`config.mk`:
```
export PLATFORM = asap7
export DESIGN_NAME = seq_muxn
export DESIGN_NICKNAME = d
export VERILOG_FILES = /design/src/rtl/seq_muxn.sv
export SDC_FILE = /design/constraint.sdc
export NUM_CORES = 1
export LEC_CHECK = 0
export ABC_CLOCK_PERIOD_IN_PS = 340
export BUFFER_PORTS_ARGS = -buffer_cell BUFx3_ASAP7_75t_R
export CORE_ASPECT_RATIO = 1.5
export CORE_UTILIZATION = 50
export CORNER = TC
export DETAILED_ROUTE_END_ITERATION = 7
export GPL_TIMING_DRIVEN = 1
export PLACE_DENSITY = 0.88
export SLEW_MARGIN = 20
export SYNTH_ARGS = -nofsm -noshare
export SYNTH_HDL_FRONTEND = slang
export SYNTH_SLANG_ARGS = --single-unit
```
`constraint.sdc`:
```
# times in ps, capacitances in fF
create_clock -name clk -period 340 [get_ports clk]
set_input_delay 0 -clock clk [delete_from_list [all_inputs] [get_ports clk]]
set_output_delay 0 -clock clk [all_outputs]
set_load 5 [all_outputs]
```
`src/rtl/seq_muxn.sv`:
```
// Registered N-channel mux with fixed-select or round-robin arbitration and valid/ready flow.
// Optional out_parity output (even parity of out_data) when SEQ_MUXN_PARITY_EN is defined.
module seq_muxn #(
    parameter int unsigned WIDTH    = 8,
    parameter int unsigned CHANNELS = 4,
    parameter int unsigned SEL_W    = 2
) (
    input  logic                      clk,
    input  logic                      rst_n,
    input  logic [CHANNELS*WIDTH-1:0] in_data,
    input  logic [CHANNELS-1:0]       in_valid,
    output logic [CHANNELS-1:0]       in_ready,
    input  logic                      mode,
    input  logic [SEL_W-1:0]          sel,
    output logic [WIDTH-1:0]          out_data,
    output logic [SEL_W-1:0]          out_chan,
    output logic                      out_valid,
`ifdef SEQ_MUXN_PARITY_EN
    output logic                      out_parity,
`endif
    input  logic                      out_ready
);

    logic [WIDTH-1:0]    data_q;
    logic [SEL_W-1:0]    chan_q;
    logic                valid_q;
    logic [SEL_W-1:0]    ptr_q, ptr_d;

    logic                load;
    logic                accept;
    logic                grant_vld;
    logic [SEL_W-1:0]    grant_idx;
    logic [WIDTH-1:0]    grant_data;

    logic [CHANNELS-1:0] vscan;
    logic                fix_vld, hi_vld, lo_vld;
    logic [SEL_W-1:0]    fix_idx, hi_idx, lo_idx;

    assign load = ~valid_q | out_ready;

    // Round-robin is split into a search at/above ptr and a wrap-around search below it.
    always_comb begin
        vscan   = in_valid;
        fix_vld = 1'b0;
        fix_idx = '0;
        hi_vld  = 1'b0;
        hi_idx  = '0;
        lo_vld  = 1'b0;
        lo_idx  = '0;
        for (int unsigned k = 0; k < CHANNELS; k++) begin
            if (vscan[0]) begin
                if (SEL_W'(k) == sel) begin
                    fix_vld = 1'b1;
                    fix_idx = SEL_W'(k);
                end
                if (k >= 32'(ptr_q)) begin
                    if (!hi_vld) begin
                        hi_vld = 1'b1;
                        hi_idx = SEL_W'(k);
                    end
                end else if (!lo_vld) begin
                    lo_vld = 1'b1;
                    lo_idx = SEL_W'(k);
                end
            end
            vscan = vscan >> 1;
        end
    end

    always_comb begin
        grant_vld = 1'b0;
        grant_idx = '0;
        if (!mode) begin
            grant_vld = fix_vld;
            grant_idx = fix_idx;
        end else begin
            grant_vld = hi_vld | lo_vld;
            grant_idx = hi_vld ? hi_idx : lo_idx;
        end
    end

    assign accept     = load & grant_vld;
    assign grant_data = WIDTH'(in_data >> (32'(grant_idx) * WIDTH));

    always_comb begin
        in_ready = '0;
        if (rst_n && accept) begin
            in_ready = CHANNELS'(1) << grant_idx;
        end
    end

    always_comb begin
        ptr_d = ptr_q;
        if (mode && accept) begin
            ptr_d = (32'(grant_idx) == CHANNELS - 1) ? '0 : grant_idx + SEL_W'(1);
        end
    end

    always_ff @(posedge clk or negedge rst_n) begin
        if (!rst_n) begin
            data_q  <= '0;
            chan_q  <= '0;
            valid_q <= 1'b0;
            ptr_q   <= '0;
        end else begin
            ptr_q <= ptr_d;
            if (load) begin
                valid_q <= grant_vld;
                if (grant_vld) begin
                    data_q <= grant_data;
                    chan_q <= grant_idx;
                end
            end
        end
    end

`ifdef SEQ_MUXN_PARITY_EN
    logic parity_q;

    always_ff @(posedge clk or negedge rst_n) begin
        if (!rst_n) begin
            parity_q <= 1'b0;
        end else if (accept) begin
            parity_q <= ^grant_data;
        end
    end

    assign out_parity = parity_q;
`endif

    assign out_data  = data_q;
    assign out_chan  = chan_q;
    assign out_valid = valid_q;

endmodule

```
==> results of run 1 <==
## state kept, by name, summed over array words and instances, names as in the netlist
signal and cells:
out_chan 2, out_data 8, out_valid 1, ptr_q 2
## worst max path at each step
stage / start / to / slack (ps) / cells past startpoint
final: ptr_q[1] / in_ready[2] / 19 / 8
after detailed placement: ptr_q[1] / ptr_q[1] / 33 / 6
after global placement: ptr_q[1] / ptr_q[1] / 38 / 6
after global routing: ptr_q[1] / in_ready[2] / 11 / 8
after CTS: ptr_q[1] / in_ready[2] / 4 / 7
after floorplan: ptr_q[1] / ptr_q[1] / 61 / 8
## through the flow
stage	setup WS, ps	hold slack (ps)	power [mW]	std cells
floorplan	60.6	-21.2	0.204	154
global placement	37.5	0.822	0.233	254
detailed placement	32.7	0.901	0.236	254
CTS	4.21	0.919	0.262	262
global route	10.6	0.391	0.274	265
finish	18.7	0.342	0.266	265
## power by group through the flow
stage               clock (mW)  sequential [mW]  combinational, mW
floorplan                    0           0.0708              0.134
global placement             0           0.0746              0.159
detailed placement           0           0.0751              0.161
CTS                     0.0264           0.0738              0.162
global route            0.0274           0.0710              0.176
finish                  0.0263           0.0703              0.169
## area by class of cell
class | count | share of cell area
inverters | 19 | 0.0348
well taps | 54 | 0.0616
tie cells | 13 | 0.0223
flip-flops and latches | 13 | 0.193
clock buffers | 4 | 0.0114
repair buffers | 65 | 0.221
multi-input cells | 97 | 0.455
## critical path: cells and delay by family (launching register included)
kind | cells | cell delay (ps)
compound gates | 4 | 111
simple gates | 2 | 57
buf+inv | 2 | 49
flops | 1 | 61
## timing repair
item | CTS | global route
setup buffers | 0 | 1
endpoints found under the hold margin | 14 | 2
setup endpoints to repair | 0 | 4
hold buffers | 4 | 2
## Yosys cell counts
| cell | instances | area share |
|---|---|---|
| INVx1 | 17 | 0.039 |
| XNOR2x2 | 1 | 0.0085 |
| BUFx3 | 2 | 0.0093 |
| AND3x1 | 4 | 0.019 |
| OR3x1 | 3 | 0.014 |
| OA21x2 | 8 | 0.043 |
| NAND2x2 | 1 | 0.0077 |
| AO21x1 | 4 | 0.019 |
| OAI21x1 | 1 | 0.0062 |
| OR3x2 | 1 | 0.0054 |
| BUFx4f | 3 | 0.019 |
| NAND2x1 | 7 | 0.032 |
| NOR2x1 | 2 | 0.0093 |
| AO221x1 | 19 | 0.15 |
| DFFASRHQNx1 | 13 | 0.26 |
| TIEHIx1 | 1 | 0.0023 |
| INVx2 | 1 | 0.0031 |
| OR2x2 | 2 | 0.0093 |
| AOI211x1 | 2 | 0.019 |
| OA211x2 | 1 | 0.0062 |
| BUFx6f | 5 | 0.039 |
| BUFx2 | 2 | 0.0077 |
| AND2x2 | 28 | 0.13 |
| AO211x2 | 1 | 0.012 |
| INVx4 | 1 | 0.0046 |
| AOI21x1 | 3 | 0.019 |
| AO31x2 | 9 | 0.11 |
## cell families (layout without fill, tap and decap cells)
family / count (synthesis) / in the layout / share of synthesized area
flops: 13 / 13 / 0.261
buf+inv: 31 / 88 / 0.121
simple gates: 48 / 48 / 0.226
xor+xnor: 1 / 1 / 0.00849
other cells: 1 / 13 / 0.00231
compound gates: 48 / 48 / 0.381
## metal layers
layer,part of all wire,vias up,routed length [microns]
M1,-,625,-
M2,0.31,791,129
M3,0.50,114,207
M4,0.10,32,42
M5,0.080,0,33
M6,0,0,0
M7,0,-,0
## cell usage in the layout, fill, tap and decap left out, types with 2 or more instances in the layout
cell	netlist	final
BUFx3	2	58
AND2x2	28	28
AO221x1	19	19
INVx1	17	17
DFFASRHQNx1	13	13
TIEHIx1	1	13
BUFx2	2	10
AO31x2	9	9
OA21x2	8	8
NAND2x1	7	7
AO21x1	4	4
AND3x1	4	4
AOI21x1	3	3
OR3x1	3	3
AOI211x1	2	2
NOR2x1	2	2
OR2x2	2	2
==> impl_results.md, run 1 <==
- GP Congestion: about 0.52
- Seq pwr share: 0.264
- Reg2reg end: out_data[0]
- RR Startpoint: ptr_q[1]
- Max cap viols: 0
- DR iter-0 viols: 54
- Worst hold path type: input port to flop
- Finished Cell Area: ~26 sq um
- Worst path max stage delay: 61 ps
- Share of cells above drive strength 1: 0.583
- CP required: 340 ps
- Initial Util: 0.522
- DR vias/cell: 5.89
- CTS max path bufs: 2
- Slew @ Worst Pin: 75.4 ps
- Fin Setup TNS: 0 ps
- Critical-path top delay cell: DFFASRHQNx1
- Final wirelength: between 400 and 500 microns
- Mapped Area: 18.9 sq um
- Min Clock Period, post-route: 321 ps
- CP startpoint kind: flop
- Setup-failing EPs final: 0
- Count of pins over their slew limit: 0
- Mapped Cells: 142
- Final core occ: 0.705
- Nets@finish: 254
- GR Util M3: 0.170
- CTS clk-pin slew, worst paths: 24 ps
- CP max FO: 8
- Maximum VDD drop: 0.00393 V
- Hold path cells: 3
- Sw Share: 0.408
- DRT antenna net count: 0
- Multi-input gate area: 11.6 sq um
- Io pins: 57
- Site Rows: 27
- Worst-Skew Late Latency: between 40 and 50 ps
- Mean Syn Cell Area: 0.133 sq um
- Outcome: completed
- Arr. time, crit path: approximately 320 ps
- Hold Crit Endpoint: out_data[1]
- Post-CTS resize count: 0
- Clock power frac: 0.099
- Sequential standard cell area: approximately 4.9 sq um
- Total track usage: 0.0773
- Vias in the first global route: 1617
- CTS Buf Count: 3
- YS warnings: 1
- Largest net degree at the start of global routing: 22
- Clock skew: 2.65 ps
- Clk root buf: BUFx2
- Net switching power: 108 uW
- Pwr dens: 10400 nW/um^2
- Final HPWL DP: between 300 and 400 microns
- CTS tree: done
- DRC violations left: 0
- Final worst-path cycle share: 0.945
- Die W: 7.02 microns
- Placed cell areas: 24.7 sq um
- Port bufs: 56
- DR pass1 iterations: 4
- Area growth, synth to finish: 35.2%
- Cell mode on critical path: AOI211x1
- P_leak: around 18 nW
- Die Ht: between 9 and 10 microns
- Grt M2 use: 0.141
- Wire length per cell: 1.55 microns
- First-pass GRT wire length: 677 microns
- Comb power frac: 0.637
- # diodes: 0
- Die Area: 66.9 sq um
- Core area: around 36 sq um
- Max-slew headroom: 0.764
- Cells along the critical path: BUFx6f > AO21x1 > AOI211x1 > OA211x2 > AOI211x1 > AND2x2 > AND3x1 > BUFx3
- Clock sink count: 13
- Grt peak-use layer: M3
- Crit. End Element: output port
- GRT overflow: 0
- Register-to-Register Path Depth: 7
- R2R setup slack: 51 ps
- Critical path type: flop to output port
- Via count: ~1600
- H-Tree Depth: 1
- Yosys cell types: 27
- Final hold vios: 0
- RSZ-0062 raised after global routing: false
- M4 Usage GRT: 0.0230
- Hold Crit Start: in_data[25]
- Register area share after synthesis: 0.261
- Fmax: between 3 and 4 GHz
- Int Pwr: between 150 and 200 uW
- #FFs+latches synth: 13
- # fillers: 201
(Power assumes the default switching activity.)
==> inputs of run 2 (changes only) <==
Settings changed: ABC_AREA set to 1, CORE_UTILIZATION 50 to 51, PLACE_DENSITY 0.88 to 0.89.
==> run 2 against run 1 <==
- the flow now finishes with violations (negative hold slack)
- utilization rose by 6.5 points
- power increased by 15%
- clock skew grew 1.6 ps
- critical path type unchanged
- critical endpoint unchanged
- highest routed layer unchanged
==> impl_results.md, run 2 <==
- Share of cells above drive strength 1: 0.417 (-0.166)
- Yosys cell types: 21 (-22%)
- Final wirelength: 417 microns (+1.2%)
- #FFs+latches synth: 13 (unchanged)
- Io pins: 57 (unchanged)
- Mapped Area: 20.2 sq um (+6.9%)
- First-pass GRT wire length: 715 microns (+5.6%)
- Finished Cell Area: 29.6 sq um (+16%)
- DRT antenna net count: 0 (unchanged)
- DR vias/cell: 5.18 (-12%)
- Sequential standard cell area: 4.93 sq um (unchanged)
- Max reg flops: 8 (unchanged)
- Area contributors post-synth: DFFASRHQNx1, NAND2x1, AOI21x1
- Crit. End Element: output port
- CP startpoint kind: flop
- Critical path type: flop to output port
- Die Area: 69.3 sq um (+3.6%)
- Placed cell areas: 27.0 sq um (+9.6%)
- Vias in the first global route: 1808 (+12%)
- Hold Crit Endpoint: out_data[0]
- Via count: 1720 (+10%)
- Maximum VDD drop: 0.00454 V (+16%)
- Failing checks: negative hold slack
- H-Tree Depth: 1 (unchanged)
- Final worst-path cycle share: 0.966 (+0.0206)
- GR Util M3: 0.149 (-0.0205)
- Yosys top cell area share: 0.244 (-0.0168)
- Arr. time, crit path: 328 ps (+7 ps)
- GP Congestion: 0.529 (+1.3%)
- Nets@finish: 319 (+26%)
- Final core occ: 0.770 (+0.0648)
- CTS Buf Count: 3 (unchanged)
- Slew @ Worst Pin: 57.5 ps (-17.9 ps)
- Min Hold Slack: -0.479 ps (-0.821 ps)
- Total track usage: 0.0787 (+0.00142)
- Clock sink count: 13 (unchanged)
- Clk root buf: BUFx2
- CP max FO: 7 (-1)
- Pwr dens: 10300 nW/um^2 (-0.99%)
- Area growth, synth to finish: 46.4%
- Outcome: finished with violations
- Hold path cells: 5 (+2)
- Core area: 38.4 sq um (+6.0%)
- Cell with the most instances after synthesis: NAND2x1
- Die Ht: 9.71 microns (+1.9%)
- Hold Crit Start: in_data[24]
- DRC violations left: 0 (unchanged)
- Dominant cell type by area after synthesis: DFFASRHQNx1
- RR Startpoint: ptr_q[0]
- Max cap viols: 0 (unchanged)
- Register-to-Register Path Depth: 9 (+2)
- Placement Setup Slack: 15.7 ps (-17.1 ps)
- Multi-input gate area: 13.4 sq um (+15%)
- P_leak: 22.1 nW (+21%)
- Worst-Skew Late Latency: 42 ps (about the same)
- Mean Syn Cell Area: 0.113 sq um (-15%)
- Share of synthesized flip-flops with an asynchronous set or reset: 1.00 (unchanged)
- Mapped Cells: 178 (+25%)
- Port bufs: 56 (unchanged)
- Most common cell after layout, fill and taps aside: BUFx3
- Setup-failing EPs final: 0 (unchanged)
- Commonest cells after routing, fill and taps aside: BUFx3, NAND2x1, AOI21x1
- R2R setup slack: 17 ps (-34 ps)
- Grt M2 use: 0.152 (+0.0112)
- DR pass1 iterations: 2 (-2)
- Final HPWL DP: 348 microns (-3.2%)
- GRT overflow: 0 (unchanged)
- Worst hold path type: input port to flop
- Site Rows: 28 (+3.7%)
- RSZ-0062 raised after global routing: false
- # diodes: 0 (unchanged)
- CTS clk-pin slew, worst paths: 26 ps (+2 ps)
- Fmax: 3.05 GHz (-2.1%)
- Fin Setup TNS: 0 ps (unchanged)
- Initial Util: 0.526 (+0.00446)
- Register area share after synthesis: 0.244 (-0.0168)
- CTS tree: done
- Reg2reg end: ptr_q[1]
- Min Clock Period, post-route: 328 ps (+7.01 ps)
- CTS max path bufs: 2 (unchanged)
- Die W: 7.14 microns (+1.7%)
- Count of pins over their slew limit: 0 (unchanged)
- Synth cell count leaders: NAND2x1, AOI21x1, INVx1
- CP required: 340 ps (about the same)
- # fillers: 189 (-6.0%)
- Grt peak-use layer: M2
- Max-slew headroom: 0.820 (+0.0558)
- Setup ws final: 11.7 ps (-7.01 ps)
- Clock skew: 4.27 ps (+1.62 ps)
- M4 Usage GRT: 0.0255 (+0.00259)
- DR iter-0 viols: 13 (-76%)
- Largest net degree at the start of global routing: 14 (-36%)
- Final hold vios: 2 (+2)
- Wire length per cell: 1.26 microns (-19%)
- YS warnings: 1 (unchanged)
- Top_reg_cell synth: DFFASRHQNx1
[run 2: changes by cell type in the layout (fill, tap and decap cells not counted), moves of 4 or more]
cell     change
OA21x2       -5
AND2x2      -17
AO31x2       -9
AO221x1     -19
OAI21x1      +4
INVx1        +8
BUFx2       +14
BUFx3        +8
NAND2x1     +36
NOR2x1      +20
AOI21x1     +24
NOR3x1       +4
[run 2: routing by layer]
metal	vias to the layer above	wire [microns]
M1	731	-
M2	843	120
M3	111	205
M4	35	45
M5	0	45
M6	0	0
M7	-	0
[run 2: where the power goes]
group / total [mW] / leakage, nW / internal (mW) / switching (mW)
combinational: 0.206 / 19.4 / 0.0864 / 0.119
clock: 0.0267 / 0.273 / 0.0119 / 0.0147
sequential: 0.0721 / 2.37 / 0.0635 / 0.00856
[run 2: cell families after synthesis]
group / count (synthesis) / synth area share
buf+inv: 33 / 0.0989
flops: 13 / 0.244
compound gates: 42 / 0.233
other cells: 1 / 0.00217
simple gates: 89 / 0.422
[run 2: what timing repair did]
action,CTS,global route
resized for setup,4,2
endpoints found under the hold margin,22,0
setup endpoints to repair,4,4
hold buffers,20,0
pin swaps,4,3
setup buffers,5,1
[run 2: area by class of cell]
type / count / share of cell area
Timing Repair Buffer: 88 / 0.255
Inverter: 27 / 0.0424
Clock buffer: 4 / 0.00987
Tap cell: 56 / 0.0553
Tie cell: 13 / 0.0192
Sequential cell: 13 / 0.167
Multi-Input combinational cell: 131 / 0.452
[run 2: worst max-delay path: stages, from the launching register on]
cell and delay (ps):
DFFASRHQNx1 79, NOR2x2 24, OAI21x1 28, NOR2x1 27, NAND3x1 32, NAND3x2 19
INVx4 19, NAND2x2 17, NOR2x1 13, BUFx3 25
[run 2: worst max-delay path by stage]
stage | from | endpoint
finish | ptr_q[0] | in_ready[2]
global route | ptr_q[1] | in_ready[2]
CTS | ptr_q[1] | in_ready[3]
detailed placement | ptr_q[0] | out_data[3]
global placement | ptr_q[0] | out_data[3]
floorplan | ptr_q[0] | out_data[0]
[run 2: metrics by stage]
stage	power, mW	cells
floorplan	0.221	190
global placement	0.262	302
detailed placement	0.264	302
CTS	0.303	331
global route	0.316	332
finish	0.304	332
==> inputs of run 3 (changes only) <==
Settings changed: ABC_AREA 1 to unset, CORE_UTILIZATION 51 to 50, MAX_ROUTING_LAYER set to M5, PLACE_DENSITY 0.89 to 0.88.
==> run 3 against run 2 <==
- largest power group unchanged
- die area shrank 3.4%
- critical path type unchanged
- non-clock buffer count shrank 24
- critical endpoint unchanged
- power shrank 13%
- the flow now finishes without violations
==> impl_results.md, run 3 (synthesis results as in run 1) <==
- Post-CTS resize count: 0 (-4)
- Critical path buffer and inverter count: 2 (unchanged)
- Wire length per cell: 1.56 microns (+24%)
- Die Area: 66.9 sq um (-3.4%)
- Share of cells above drive strength 1: 0.581 (+0.164)
- Register-to-Register Path Depth: 7 (-2)
- RSZ-0062 raised after global routing: false
- Cell mode on critical path: AOI211x1
- Initial Util: 0.522 (-0.00446)
- Outcome: completed
- Critical path type: flop to output port
- Port bufs: 56 (unchanged)
- Sw Share: 0.408 (-0.0600)
- Cells along the critical path: BUFx6f > AO21x1 > AOI211x1 > OA211x2 > AOI211x1 > AND2x2 > AND3x1 > BUFx3
- M4 wire length: 40 microns (-11%)
- DR vias/cell: 5.90 (+14%)
- Max-slew headroom: 0.771 (-0.0492)
- DRC violations left: 0 (unchanged)
- Die Ht: 9.53 microns (-1.8%)
- Cell count along the critical path: 8 (-1)
- Finished Cell Area: 25.5 sq um (-14%)
- Clock power frac: 0.099 (+0.011)
- Sequential standard cell area: 4.93 sq um (unchanged)
- DR pass1 iterations: 4 (+2)
- Die W: 7.02 microns (-1.7%)
- Vias in the first global route: 1623 (-10%)
- GRT overflow: 0 (unchanged)
- Core area: 36.2 sq um (-5.6%)
- Seq pwr share: 0.265 (+0.028)
- Crit. End Element: output port
- # fillers: 204 (+7.9%)
- Comb power frac: 0.636 (-0.040)
- Critical-path top delay cell: DFFASRHQNx1
- RR Startpoint: ptr_q[1]
- Max reg flops: 8 (unchanged)
- M2 wire length: 130 microns (+8.3%)
- CP startpoint kind: flop
- CTS clk-pin slew, worst paths: 23 ps (-3 ps)
- DR iter-0 viols: 58 (+45)
- Clock skew: 3.04 ps (-1.23 ps)
- CP required: 340 ps (about the same)
- Int Pwr: 157 uW (-2.9%)
- Hold Crit Start: in_data[25]
- CTS tree: done
- Hold Crit Endpoint: out_data[1]
- Fin Setup TNS: 0 ps (unchanged)
- Setup-failing EPs final: 0 (unchanged)
- Max cap viols: 0 (unchanged)
- Final wirelength: 412 microns (-1.2%)
- Multi-input gate area: 11.6 sq um (-13%)
- CP top delay family: compound AO/OA/AOI/OAI gates
- DRT antenna net count: 0 (unchanged)
- Most common cell after layout, fill and taps aside: BUFx3
- Net switching power: 108 uW (-24%)
- Via count: 1557 (-9.5%)
- Final hold vios: 0 (-2)
- CTS max path bufs: 2 (unchanged)
- Pwr dens: 10400 nW/um^2 (+1.2%)
- Final HPWL DP: 359 microns (+3.1%)
- Final worst-path cycle share: 0.949 (-0.0168)
- R2R setup slack: 52 ps (+35 ps)
- Slew @ Worst Pin: 73.3 ps (+15.8 ps)
- Placed cell areas: 24.7 sq um (-8.8%)
- Site Rows: 27 (-3.6%)
- Clock sink count: 13 (unchanged)
- Nets@finish: 253 (-21%)
- Count of pins over their slew limit: 0 (unchanged)
- CP max FO: 8 (+1)
- Worst hold path type: input port to flop
- Worst path max stage delay: 62 ps (-18 ps)
- # diodes: 0 (unchanged)
- P_leak: 18.2 nW (-18%)
- Maximum VDD drop: 0.00393 V (-13%)
- Wire length on M3: 210 microns (+2.4%)
- Arr. time, crit path: 323 ps (-6 ps)
- Worst-Skew Late Latency: 41 ps (about the same)
- Min Clock Period, post-route: 323 ps (-5.72 ps)
- Commonest cells after routing, fill and taps aside: BUFx3, AND2x2, AO221x1
- Area growth, synth to finish: 34.8%
- Clk root buf: BUFx2
- Io pins: 57 (unchanged)
- GP Congestion: 0.559 (+5.7%)
- CTS Buf Count: 3 (unchanged)
- H-Tree Depth: 1 (unchanged)
- Hold path cells: 3 (-2)
- Total track usage: 0.100 (+0.0214)
- Largest net degree at the start of global routing: 22 (+8)
- Fmax: 3.10 GHz (+1.8%)
- First-pass GRT wire length: 672 microns (-6.0%)
- Reg2reg end: out_data[0]
-- run 3: per-layer routing --
| metal | track usage | up-vias | share of wire |
|---|---|---|---|
| M6 | - | 0 | 0 |
| M3 | 0.172 | 116 | 0.51 |
| M4 | 0.0267 | 32 | 0.097 |
| M5 | 0.0411 | 0 | 0.075 |
| M2 | 0.133 | 786 | 0.32 |
| M1 | - | 623 | - |
| M7 | - | - | 0 |
-- run 3: area by class of cell --
class | instances | area share
timing repair buffer | 64 | 0.219
tap | 54 | 0.0618
inverter | 19 | 0.0349
clock buffer | 4 | 0.0114
sequential | 13 | 0.193
tie | 13 | 0.0223
multi-input combinational | 97 | 0.457
-- run 3: how the worst max path moves through the flow --
| stage | startpoint | endpoint | slack (ps) |
|---|---|---|---|
| after floorplan | ptr_q[1] | ptr_q[1] | 61 |
| after global placement | ptr_q[1] | ptr_q[1] | 37 |
| after detailed placement | ptr_q[1] | ptr_q[1] | 33 |
| after CTS | ptr_q[1] | in_ready[2] | 4 |
| after global routing | ptr_q[1] | in_ready[2] | 9 |
| final | ptr_q[1] | in_ready[2] | 17 |
-- run 3: tightest hold or removal path, stage by stage --
cell and delay [ps]:
BUFx3 14, AO221x1 27, AO31x2 19
-- run 3: per-stage QoR --
stage                     hold slack [ps]  setup WS (ps)  utilization  power [mW]  std cells
after floorplan                     -21.2           60.6            -       0.204        154
after global placement              0.835           37.5        0.681       0.233        254
after detailed placement            0.913           32.7        0.681       0.236        254
after CTS                           0.913           3.64        0.697       0.262        262
after global routing                0.104           9.01        0.703       0.274        264
final                                1.54           17.4        0.703       0.266        264
-- run 3: repair_timing --
item	4_1_cts	5_1_grt
hold endpoints to repair	14	1
endpoints found under the setup margin	0	4
hold buffers	4	1
setup buffers	0	1
-- run 3: power groups by stage --
stage	sequential, mW	combinational (mW)	clock, mW
floorplan	0.0708	0.134	0
global placement	0.0746	0.159	0
detailed placement	0.0751	0.161	0
CTS	0.0739	0.162	0.0264
global route	0.0711	0.176	0.0275
finish	0.0704	0.169	0.0262
